### src/rtl/mem_access.sv
// -----------------------------------------------------------------------------
// mem_access : memory-access stage of the 5-stage MIPS pipeline.
//
// Takes the EX/MEM bundle and drives the data-memory request/acknowledge bus.
// It extracts load data (LW / LB / LBU / LH) and selects the writeback value,
// which it registers into the MEM/WB bundle. It also returns MEM-stage
// forwarding data to execute. While a memory access is still outstanding it
// stalls the upstream stages. An access that gets no acknowledge within
// TIMEOUT cycles is completed anyway: load data reads as zero and o_err is set.
//
// Ports
//   i_clk, i_nrst        clock, synchronous active-low reset
//   i_data_* / i_addr_*  EX/MEM datapath bundle (PC+4, ALU result, store data,
//                        destination register)
//   i_con_*              EX/MEM control bundle (load/store, load type,
//                        PC+8 select, mem-to-reg, register write)
//   o_mem_* / i_mem_*    data-memory bus (req/we/be/addr/wdata, ack/rdata)
//   o_stall              freeze IF/ID/EX and EX/MEM while the access is pending
//   o_*FM*               MEM-stage forwarding value, destination and enable
//   o_data_wbres,
//   o_addr_regdst,
//   o_con_Wregwrite      registered MEM/WB bundle
//   o_err                sticky timeout flag, cleared only by reset
// -----------------------------------------------------------------------------
module mem_access #(
  parameter int TIMEOUT = 16,
  parameter int CNT_W   = 4
) (
  input  logic        i_clk,
  input  logic        i_nrst,
  input  logic [31:0] i_data_pc4,
  input  logic [31:0] i_data_alures,
  input  logic [31:0] i_data_rt,
  input  logic [4:0]  i_addr_regdst,
  input  logic        i_con_Mmemread,
  input  logic        i_con_Mmemwrite,
  input  logic [1:0]  i_con_Wloadmux,
  input  logic        i_con_Walupc8,
  input  logic        i_con_Wmemtoreg,
  input  logic        i_con_Wregwrite,
  output logic        o_mem_req,
  output logic        o_mem_we,
  output logic [3:0]  o_mem_be,
  output logic [31:0] o_mem_addr,
  output logic [31:0] o_mem_wdata,
  input  logic        i_mem_ack,
  input  logic [31:0] i_mem_rdata,
  output logic        o_stall,
  output logic [31:0] o_data_FMalures,
  output logic [4:0]  o_addr_FMregdst,
  output logic        o_con_FMregwrite,
  output logic [31:0] o_data_wbres,
  output logic [4:0]  o_addr_regdst,
  output logic        o_con_Wregwrite,
  output logic        o_err
);

  typedef enum logic {
    IDLE = 1'b0,
    BUSY = 1'b1
  } state_t;

  localparam logic [CNT_W-1:0] CNT_LAST = CNT_W'(TIMEOUT - 1);

  state_t           state_q, state_d;
  logic [CNT_W-1:0] cnt_q, cnt_d;
  logic             err_q, err_d;
  logic [31:0]      wbres_q, wbres_d;
  logic [4:0]       regdst_q, regdst_d;
  logic             regwrite_q, regwrite_d;

  logic        acc;
  logic        timeout;
  logic        done;
  logic        stall;
  logic [31:0] alu_or_link;
  logic [31:0] rdata_eff;
  logic [7:0]  lane_byte;
  logic [15:0] half_word;
  logic [31:0] load_data;

  // ---------------------------------------------------------------------------
  // Access handshake
  // ---------------------------------------------------------------------------
  assign acc = i_con_Mmemread | i_con_Mmemwrite;

  // Timeout fires on the last permitted wait cycle. A late ack in that same
  // cycle still wins, and the access then completes normally.
  assign timeout = (state_q == BUSY) & ~i_mem_ack & (cnt_q == CNT_LAST);
  assign done    = acc & (i_mem_ack | timeout);

  // During reset the bus and the stall are forced quiet, so an abandoned
  // access does not hold the pipeline.
  assign stall   = acc & ~done & i_nrst;
  assign o_stall = stall;

  // ---------------------------------------------------------------------------
  // Memory bus
  // ---------------------------------------------------------------------------
  assign o_mem_req   = acc & i_nrst;
  assign o_mem_we    = i_con_Mmemwrite;
  assign o_mem_be    = i_con_Mmemwrite ? 4'b1111 : 4'b0000;
  assign o_mem_addr  = {i_data_alures[31:2], 2'b00};
  assign o_mem_wdata = i_data_rt;

  // ---------------------------------------------------------------------------
  // Load extraction and writeback select
  // ---------------------------------------------------------------------------
  assign rdata_eff   = timeout ? 32'd0 : i_mem_rdata;
  assign lane_byte   = rdata_eff[{i_data_alures[1:0], 3'b000} +: 8];
  assign half_word   = i_data_alures[1] ? rdata_eff[31:16] : rdata_eff[15:0];
  assign alu_or_link = i_con_Walupc8 ? (i_data_pc4 + 32'd4) : i_data_alures;

  always_comb begin
    load_data = rdata_eff;
    case (i_con_Wloadmux)
      2'b00:   load_data = rdata_eff;
      2'b01:   load_data = {{24{lane_byte[7]}}, lane_byte};
      2'b10:   load_data = {24'd0, lane_byte};
      default: load_data = {{16{half_word[15]}}, half_word};
    endcase
  end

  // ---------------------------------------------------------------------------
  // Forwarding: load data only exists late in the cycle, so a load is never
  // forwarded from MEM. Execute must take it from WB instead.
  // ---------------------------------------------------------------------------
  assign o_data_FMalures  = alu_or_link;
  assign o_addr_FMregdst  = i_addr_regdst;
  assign o_con_FMregwrite = i_con_Wregwrite & ~i_con_Wmemtoreg;

  // ---------------------------------------------------------------------------
  // Wait-state FSM and sticky error
  // ---------------------------------------------------------------------------
  always_comb begin
    state_d = state_q;
    cnt_d   = cnt_q;
    err_d   = err_q;
    case (state_q)
      IDLE: begin
        if (acc & ~i_mem_ack) begin
          state_d = BUSY;
          cnt_d   = '0;
        end
      end
      BUSY: begin
        if (i_mem_ack) begin
          state_d = IDLE;
        end else if (cnt_q == CNT_LAST) begin
          state_d = IDLE;
          err_d   = 1'b1;
        end else begin
          cnt_d = cnt_q + CNT_W'(1);
        end
      end
      default: state_d = IDLE;
    endcase
  end

  // ---------------------------------------------------------------------------
  // MEM/WB register: a stalled cycle inserts a bubble and keeps data/address
  // ---------------------------------------------------------------------------
  always_comb begin
    wbres_d    = wbres_q;
    regdst_d   = regdst_q;
    regwrite_d = 1'b0;
    if (!stall) begin
      wbres_d    = i_con_Wmemtoreg ? load_data : alu_or_link;
      regdst_d   = i_addr_regdst;
      regwrite_d = i_con_Wregwrite;
    end
  end

  always_ff @(posedge i_clk) begin
    if (!i_nrst) begin
      state_q    <= IDLE;
      cnt_q      <= '0;
      err_q      <= 1'b0;
      wbres_q    <= 32'd0;
      regdst_q   <= 5'd0;
      regwrite_q <= 1'b0;
    end else begin
      state_q    <= state_d;
      cnt_q      <= cnt_d;
      err_q      <= err_d;
      wbres_q    <= wbres_d;
      regdst_q   <= regdst_d;
      regwrite_q <= regwrite_d;
    end
  end

  assign o_data_wbres    = wbres_q;
  assign o_addr_regdst   = regdst_q;
  assign o_con_Wregwrite = regwrite_q;
  assign o_err           = err_q;

endmodule

### config.mk
export PLATFORM = ihp-sg13g2
export DESIGN_NAME = mem_access
export DESIGN_NICKNAME = d
export VERILOG_FILES = /design/src/rtl/mem_access.sv
export SDC_FILE = /design/constraint.sdc
export NUM_CORES = 1
export LEC_CHECK = 0
export ABC_AREA = 1
export BUFFER_PORTS_ARGS = -buffer_cell sg13g2_buf_2
export CORE_MARGIN = 25
export CORE_UTILIZATION = 40
export CTS_CLUSTER_DIAMETER = 150
export CTS_CLUSTER_SIZE = 6
export DETAILED_ROUTE_END_ITERATION = 10
export GPL_TIMING_DRIVEN = 0
export PLACE_DENSITY = 0.83
export SETUP_SLACK_MARGIN = 0.3
export SLEW_MARGIN = 15
export SYNTH_ARGS = -nofsm -noshare
export SYNTH_HDL_FRONTEND = slang
export SYNTH_SLANG_ARGS = --single-unit
### constraint.sdc
create_clock -name i_clk -period 3.3 [get_ports i_clk]
set_input_delay 0 -clock i_clk [delete_from_list [all_inputs] [get_ports i_clk]]
set_output_delay 0 -clock i_clk [all_outputs]
set_load 0.1 [all_outputs]
## Word-level counts from Yosys, hierarchy flattened

Cells that the tools add are included.

| word-level totals | value |
|---|---|
| flip-flop bits (word level) | 44 |
| input port bits | 143 |
| output and inout bits | 148 |
| word-level logic and storage cells | 48 |

| cells by class | value |
|---|---|
| add/sub/neg operators | 2 |
| eq/ne operators | 6 |
| shift operators | 1 |
| multiplexer cells | 14 |
| bitwise logic cells | 15 |
| reductions and logical operators | 4 |

Operator list:

| cell | number |
|---|---|
| 32-bit two-way mux | 3 |
| 32-bit one-hot mux with 3 select lines | 1 |
| 32-bit by 3-bit adder with 32-bit output, second input constant | 1 |
| 32-bit by 6-bit variable part select with 8-bit output | 1 |
| 16-bit two-way mux | 1 |
| 4-bit two-way mux | 4 |
| 1-bit AND | 8 |
| 4-bit one-hot mux with 2 select lines | 1 |
| 2-bit != test, second input constant | 3 |
| 3-bit AND reduction | 2 |
| 1-bit NOT | 5 |
| 4-bit by 1-bit adder with 4-bit output, second input constant | 1 |
| 4-bit == test, second input constant | 1 |
| 1-bit two-way mux | 3 |
| 2-bit by 1-bit == test with 1-bit output, second input constant | 1 |
| 2-bit == test, second input constant | 1 |
| 2-bit zero test | 1 |
| 1-bit OR | 2 |
| 1-bit one-hot mux with 2 select lines | 1 |
| 2-bit OR reduction | 1 |

## Longest topological paths before layout

Gate-level depths: netlist of the first run.

| logic depth | value |
|---|---|
| depth after elaboration | 9 |
| gate-level depth with buffers | 16 |
| mapped depth without buffers | 16 |

## Worst setup path before layout of the first run

Ideal clock, no wire load.

| timing | value |
|---|---|
| path type | input port to flip-flop |
| from | in i_data_pc4[4] |
| to | reg wbres_q[26], in the netlist o_data_wbres[26] |
| setup time | 0.130 ns |
| data arrival time | 2.718 ns |
| data required time | 3.170 ns |
| setup slack | 0.452 ns |
| cell stages on the path | 14 |
| path buffers | 0 |
| path through | inv_1 nor3_2 nand4_1 nor3_2 nand4_1 nor3_2 nand4_1 nor3_2 nand4_1 nor3_2 xnor2_1 a21oi_1 nand2_1 a22oi_1 |

| on the way | value |
|---|---|
| longest elaborated chain between the ends | 3 |

RTL lines:

| what | line | source |
|---|---|---|
| from (decl) | 31 | `input logic [31:0] i_data_pc4,` |
| 32-bit by 3-bit adder with 32-bit output | 112 | `assign alu_or_link = i_con_Walupc8 ? (i_data_pc4 + 32'd4) : i_data_alures;` |
| 32-bit two-way mux | 112 |  |
| via o_data_FMalures[26] | 49 | `output logic [31:0] o_data_FMalures,` |
| 32-bit two-way mux | 168 | `wbres_d = i_con_Wmemtoreg ? load_data : alu_or_link;` |
| to (signal assigned) | 186 | `wbres_q <= wbres_d;` |
| to (decl) | 68 | `logic [31:0] wbres_q, wbres_d;` |

The timed path passes the listed nets, and every way through them passes these cells.
A chain may end at the register's enable or synchronous reset.

## Worst setup path after layout of the first run

| timing | value |
|---|---|
| from | in i_data_pc4[2] |
| to | out o_data_FMalures[30] |

| on the way | value |
|---|---|
| longest elaborated chain between the ends | 2 |

RTL lines:

| what | line |
|---|---|
| 32-bit by 3-bit adder with 32-bit output | 112 |
| 32-bit two-way mux | 112 |
| to (decl) | 49 |

No other way between the ends.

==> impl_metrics.env, run 1 <==
export IMPL_status="finished clean"
export IMPL_yosys_most_used_dff="sg13g2_dfrbpq_1"
export IMPL_timing_worst_slew_pin_value_ns=0.4523
export IMPL_layout_worst_path_cycle_share_pct=80.86
export IMPL_final_setup_skew_ns=0.006249
export IMPL_clkSlewWorstSetupHoldPaths_ns=0.04
export IMPL_crit_slowest_cell="sg13g2_nand4_1"
export IMPL_cts_max_path_buffers=2
export IMPL_final_cell_mix="258 x sg13g2_buf_2, 144 x sg13g2_buf_1, 90 x sg13g2_nand2_1"
export IMPL_final_cells=957
export IMPL_multi_input_comb_area_mm2=0.003607
export IMPL_synthCells=598
export IMPL_path_class="input port to primary output"
export IMPL_post_drt_wl_per_cell_um=27.68
export IMPL_grt_overflow=0
export IMPL_postCtsResizedCells=0
export IMPL_slew_violations=0
export IMPL_dr_pass1_iters=5
export IMPL_die_area_mm2=0.03265
export IMPL_cts_sinks=44
export IMPL_post_synth_top_area_fraction_pct=31.55
export IMPL_critPathMostFrequentCell="sg13g2_nor3_2"
export IMPL_design_portCount=291
export IMPL_clock_period_minus_final_worst_setup_slack_ns=2.668
export IMPL_crit_path_cell_trace="buf_2, nand2_2, nor3_2, nand4_1, nor3_2, nand4_1, buf_2, nor3_2, nand4_1, buf_2, nor3_2, nand4_1, nor3_2, buf_1, a21oi_1, o21ai_1, and2_1, buf_2"
export IMPL_rsz0062_at_grt="no"
export IMPL_worst_r2r_path_depth=18
export IMPL_synth_warning_count=1
export IMPL_global_route_usage_total_pct=10.42
export IMPL_clkLatencyLatePin_ns=0.23
export IMPL_post_drt_via_cell_ratio=5.301
export IMPL_grt_first_pass_wirelength_um=37680
export IMPL_yosys_top_cells_area="sg13g2_dfrbpq_1 32%, sg13g2_buf_1 11%, sg13g2_nand2_1 9.6%"
export IMPL_synthDominantAreaCellType="sg13g2_dfrbpq_1"
export IMPL_max_cap_violations=0
export IMPL_first_iter_violations=364
export IMPL_antenna_found_initial=0
export IMPL_tapCellCount=0
export IMPL_hold_viol=0
export IMPL_die_height_um=180.7
export IMPL_final_fill_count=1010
export IMPL_synth_seq_cells=44
export IMPL_core_region_area_mm2=0.01672
export IMPL_yosysUniqueCellTypes=28
export IMPL_hpwl_um=23600
export IMPL_combPwrFrac_pct=43.4
export IMPL_placement_io_buffers=254
export IMPL_setup_worst_path_end_class="primary output"
export IMPL_wirelength_um=26490
export IMPL_antenna_cells=0
export IMPL_tritoncts="done"
export IMPL_grt_start_max_net_pins=9
export IMPL_internal_power_uw=1050
export IMPL_ff2ff_setup_slack_ns=0.96
export IMPL_critical_path_arrival_ns=2.67
export IMPL_placementRows=34
export IMPL_floorplan_initialDensity_pct=40.87
export IMPL_avgSynthCellArea_um2=11.43
export IMPL_drive_above_1_share_pct=29.26
export IMPL_timing_hold_worst_path_depth=4
export IMPL_min_delay_worst_type="input port to register"
export IMPL_pwr_share_clk_pct=12.7
export IMPL_timing_critical_path_slowest_cell_delay_ns=0.25
export IMPL_power_net_switching_uw=733.3
export IMPL_ir_drop_worst_case_vdd_uv=3488
export IMPL_drtAntennaViolNets=0
export IMPL_finish_net_count=1098
export IMPL_power_leakage_uw=0.4572
export IMPL_cellPowerDensity_mw_per_mm2=177.8
export IMPL_syn_to_final_growth_pct=46.84
export IMPL_fanout_violations=0
export IMPL_die_extent_in_x_um=180.7
export IMPL_startpoint_type="input port"
export IMPL_seq_area_frac_synth_pct=31.55
export IMPL_cp_max_fo=8
export IMPL_setup_violations=0
export IMPL_route_detailed_drc=0
export IMPL_achievable_frequency_mhz=374.8
export IMPL_setup_total_negative_slack_ns=0
export IMPL_post_synthesis_instance_area_mm2=0.006833
export IMPL_placed_cells=931
export IMPL_swShare_pct=41.10
export IMPL_clock_tree_root_cell="sg13g2_buf_4"
export IMPL_gp_routability_congestion=0.6006
export IMPL_first_global_vias=5084
export IMPL_numCtsBuffers=9
export IMPL_seqCellArea_mm2=0.002156
export IMPL_cts_htree_levels=3
export IMPL_total_number_of_vias=5073
export IMPL_max_slew_margin_rel_pct=81.96
export IMPL_mostFrequentLayoutCell="sg13g2_buf_2"
export IMPL_seqPwrFrac_pct=43.9
export IMPL_worstPathRequired_ns=3.30
## registers in the layout, indices dropped and copies added, names as in the netlist
| signal | cells |
|---|---|
| o_data_wbres | 32 |
| o_addr_regdst | 5 |
| cnt_q | 4 |
| o_con_Wregwrite | 1 |
| o_err | 1 |
| state_q | 1 |
## kinds of logic after synthesis
kind of cell           share of synthesized area, %
AO/OA/AOI/OAI                                 18.05
AND/OR/NAND/NOR                               32.40
other                                        0.2124
flip-flops                                    31.55
buffers and inverters                         15.45
XOR/XNOR                                      2.337
## worst paths after layout
path / start / endpoint
max: i_data_pc4[2] / o_data_FMalures[30]
min: i_con_Mmemread / cnt_q[3]
max reg2reg: cnt_q[0] / o_data_wbres[24]
min reg2reg: o_data_wbres[7] / o_data_wbres[7]
## metal layers
layer	vias up	wire length (um)	track usage (%)
Metal4	0	1195	0.3636
Metal2	2265	13590	25.98
Metal5	-	0	0
Metal1	2629	-	-
Metal3	179	11710	16.43
## per-stage QoR
stage | instance area, um2 | power (uW) | hold WS, ns | utilization [%] | setup slack (ns)
floorplan | 7152 | 1352 | 0.09658 | - | 0.4516
global placement | 9457 | 1542 | 0.1626 | 56.57 | 0.5184
detailed placement | 9711 | 1558 | 0.1685 | 58.09 | 0.4094
CTS | 9994 | 1788 | 0.02873 | 59.78 | 0.4063
global route | 10030 | 1846 | 0.03302 | 60.02 | 0.3610
finish | 10030 | 1784 | 0.04747 | 60.02 | 0.6316
## synth_stat cells (all sizes together), types with 5 or more instances
cell type and count:
dfrbpq 44, nand2 94, and3 6, nand2b 16, nand3 57, nor3 14
xnor2 8, inv 45, nand4 24, o21ai 66, a22oi 5, buf 109
nor2 35, a21oi 55
## power groups by stage
stage	Clock [uW]	Sequential (uW)	Combinational, uW
3_5_place_dp	0	792	766
5_1_grt	250	786	810
3_3_place_gp	0	791	751
4_1_cts	232	784	773
2_1_floorplan	0	935	418
6_report	227	784	773
## timing repair
action                     4_1_cts  5_1_grt
hold endpoints to repair         8        0
setup buffers                    0        5
setup endpoints to repair        0        7
hold buffers                     8        0
## critical path: cells and delay by family
| family | cells | cell delay [ns] |
|---|---|---|
| AND/OR/NAND/NOR | 11 | 1.70 |
| buffers and inverters | 5 | 0.73 |
| AO/OA/AOI/OAI | 2 | 0.25 |
## cell type report
cell class                 instances  share of cell area, %
multi-input combinational        398                  35.95
inverter                          45                  2.441
timing repair buffer             302                  27.20
sequential                        44                  21.48
buffer                           109                  8.083
clock buffer                       9                  1.302
tie                               46                  3.327
clock inverter                     4                 0.2170
Note: power is estimated with default switching activity, not from simulation.
==> inputs of run 2 (changes only) <==
--- a/config.mk
+++ b/config.mk
@@ -13,7 +13,7 @@
 export CTS_CLUSTER_SIZE = 6
 export DETAILED_ROUTE_END_ITERATION = 10
 export GPL_TIMING_DRIVEN = 0
-export PLACE_DENSITY = 0.83
+export PLACE_DENSITY = 0.86
 export SETUP_SLACK_MARGIN = 0.3
 export SLEW_MARGIN = 15
 export SYNTH_ARGS = -nofsm -noshare
==> constraint.sdc (replaced) <==
create_clock -name i_clk -period 2.22 [get_ports i_clk]
set_input_delay 0 -clock i_clk [delete_from_list [all_inputs] [get_ports i_clk]]
set_output_delay 0 -clock i_clk [all_outputs]
set_load 0.1 [all_outputs]
==> impl_metrics.env, run 2 (synthesis results as in run 1) <==
export IMPL_route_detailed_drc=0
export IMPL_startpoint_type="input port"
export IMPL_antenna_found_initial=0
export IMPL_largest_register_ffs=32
export IMPL_critPathMostFrequentCell="sg13g2_buf_2"
export IMPL_final_fill_count=815
export IMPL_die_extent_in_x_um=180.7
export IMPL_layout_worst_path_cycle_share_pct=118.2
export IMPL_timing_worst_slew_pin_value_ns=0.3361
export IMPL_max_slew_margin_rel_pct=86.60
export IMPL_cts_max_path_buffers=2
export IMPL_placement_io_buffers=254
export IMPL_fanout_violations=0
export IMPL_antenna_cells=0
export IMPL_clkLatencyLatePin_ns=0.24
export IMPL_critical_path_top_delay_family="buffers and inverters"
export IMPL_placementRows=34
export IMPL_metal4RoutedLength_um=4099
export IMPL_timing_final_ws_setup_ns=-0.4041
export IMPL_total_number_of_vias=6068
export IMPL_post_drt_wl_per_cell_um=30.26
export IMPL_dr_pass1_iters=7
export IMPL_drtAntennaViolNets=0
export IMPL_min_delay_worst_type="input port to register"
export IMPL_worstPathRequired_ns=2.22
export IMPL_clkSlewWorstSetupHoldPaths_ns=0.05
export IMPL_ir_drop_worst_case_vdd_uv=11920
export IMPL_grt_first_pass_wirelength_um=42810
export IMPL_tapCellCount=0
export IMPL_path_class="input port to primary output"
export IMPL_hold_viol=0
export IMPL_die_area_mm2=0.03265
export IMPL_violations="setup timing"
export IMPL_mostFrequentLayoutCell="sg13g2_buf_2"
export IMPL_critical_path_arrival_ns=2.62
export IMPL_first_iter_violations=588
export IMPL_final_setup_skew_ns=0.01109
export IMPL_final_cell_mix="286 x sg13g2_buf_2, 210 x sg13g2_buf_1, 80 x sg13g2_nand2_1"
export IMPL_global_route_usage_total_pct=11.85
export IMPL_setup_violations=39
export IMPL_drive_above_1_share_pct=36.62
export IMPL_first_global_vias=5459
export IMPL_design_portCount=291
export IMPL_status="finished, violations left"
export IMPL_wirelength_um=32800
export IMPL_grt_start_max_net_pins=9
export IMPL_rsz0062_at_grt="yes"
export IMPL_cts_sinks=44
export IMPL_core_region_area_mm2=0.01672
export IMPL_cts_htree_levels=3
export IMPL_whs_ns=0.01465
export IMPL_cp_max_fo=3
export IMPL_hpwl_um=23900
export IMPL_dr_wl_metal3_um=12670
export IMPL_slew_violations=0
export IMPL_clock_tree_root_cell="sg13g2_buf_4"
export IMPL_achievable_frequency_mhz=381.1
export IMPL_tritoncts="done"
export IMPL_max_cap_violations=0
export IMPL_clock_period_minus_final_worst_setup_slack_ns=2.624
export IMPL_post_drt_via_cell_ratio=5.598
export IMPL_grt_overflow=0
export IMPL_power_leakage_uw=0.3969
export IMPL_detail_route_wirelength_metal2_um=16010
export IMPL_crit_slowest_cell="sg13g2_o21ai_1"
export IMPL_path_buf_inv=30
export IMPL_cellPowerDensity_mw_per_mm2=236.5
export IMPL_timing_critical_path_slowest_cell_delay_ns=0.26
export IMPL_post_route_util_pct=71.49
export IMPL_numCtsBuffers=9
export IMPL_gp_routability_congestion=0.5936
export IMPL_die_height_um=180.7
export IMPL_floorplan_initialDensity_pct=40.87
export IMPL_finish_net_count=1225
export IMPL_syn_to_final_growth_pct=74.91
export IMPL_setup_worst_path_end_class="primary output"
run 2: cell types whose count changed in the layout (fill, tap and decap cells not counted), sizes merged:
cell	before	now
buf	412	541
dlygate4sd3	8	6
run 2: area by class of cell:
class | instances | area [um2] | share of cell area, %
buffer | 109 | 814.7 | 6.816
clock buffer | 9 | 130.6 | 1.093
clock inverter | 4 | 21.77 | 0.1822
inverter | 45 | 254.0 | 2.125
multi-input combinational | 398 | 3821 | 31.97
sequential | 44 | 2159 | 18.07
tie | 46 | 333.8 | 2.793
timing repair buffer | 429 | 4416 | 36.95
run 2: tightest hold or removal path, stage by stage:
cell            delay [ns]
sg13g2_buf_1          0.10
sg13g2_nand2_1        0.06
sg13g2_a22oi_1        0.06
run 2: report_power, final:
group	internal, uW	switching (uW)
clock network	155	194
logic	362	947
registers	1150	22.2
total	1660	1160
run 2: per-stage QoR:
step                      setup slack (ns)  area (um2)  power, uW  std cells  TNS, ns
after floorplan                    -0.3080        7229       2017        642  -0.9832
after global placement             -0.6299        9533       2301        896   -9.285
after detailed placement           -0.6879        9787       2325        931   -10.70
after CTS                          0.01776       11160       2731       1054        0
after global routing               -0.4913       11950       2916       1084   -10.13
final                              -0.4041       11950       2826       1084   -5.907
run 2: repair_timing:
item	in CTS	in global routing
hold endpoints to repair	6	0
setup endpoints to repair	44	55
hold buffers	6	0
gates resized for setup	52	108
gates cloned	0	0
setup buffers	104	30
pin swaps	19	33
run 2: final timing paths:
kind / startpoint / to / slack (ns) / depth (start not counted)
setup / recovery: i_data_pc4[3] / o_data_FMalures[3] / -0.40 / 33
hold / removal: i_nrst / o_data_wbres[22] / 0.01 / 3
setup reg to reg: cnt_q[0] / o_data_wbres[6] / 0.26 / 21
hold reg to reg: o_addr_regdst[2] / o_addr_regdst[2] / 0.29 / 2
run 2: per-layer routing:
metal	track usage [%]	part of all wire [%]	up-vias
Metal5	0	0.064	-
Metal4	1.050	12	8
Metal3	16.99	39	488
Metal2	31.08	49	2681
Metal1	-	-	2891
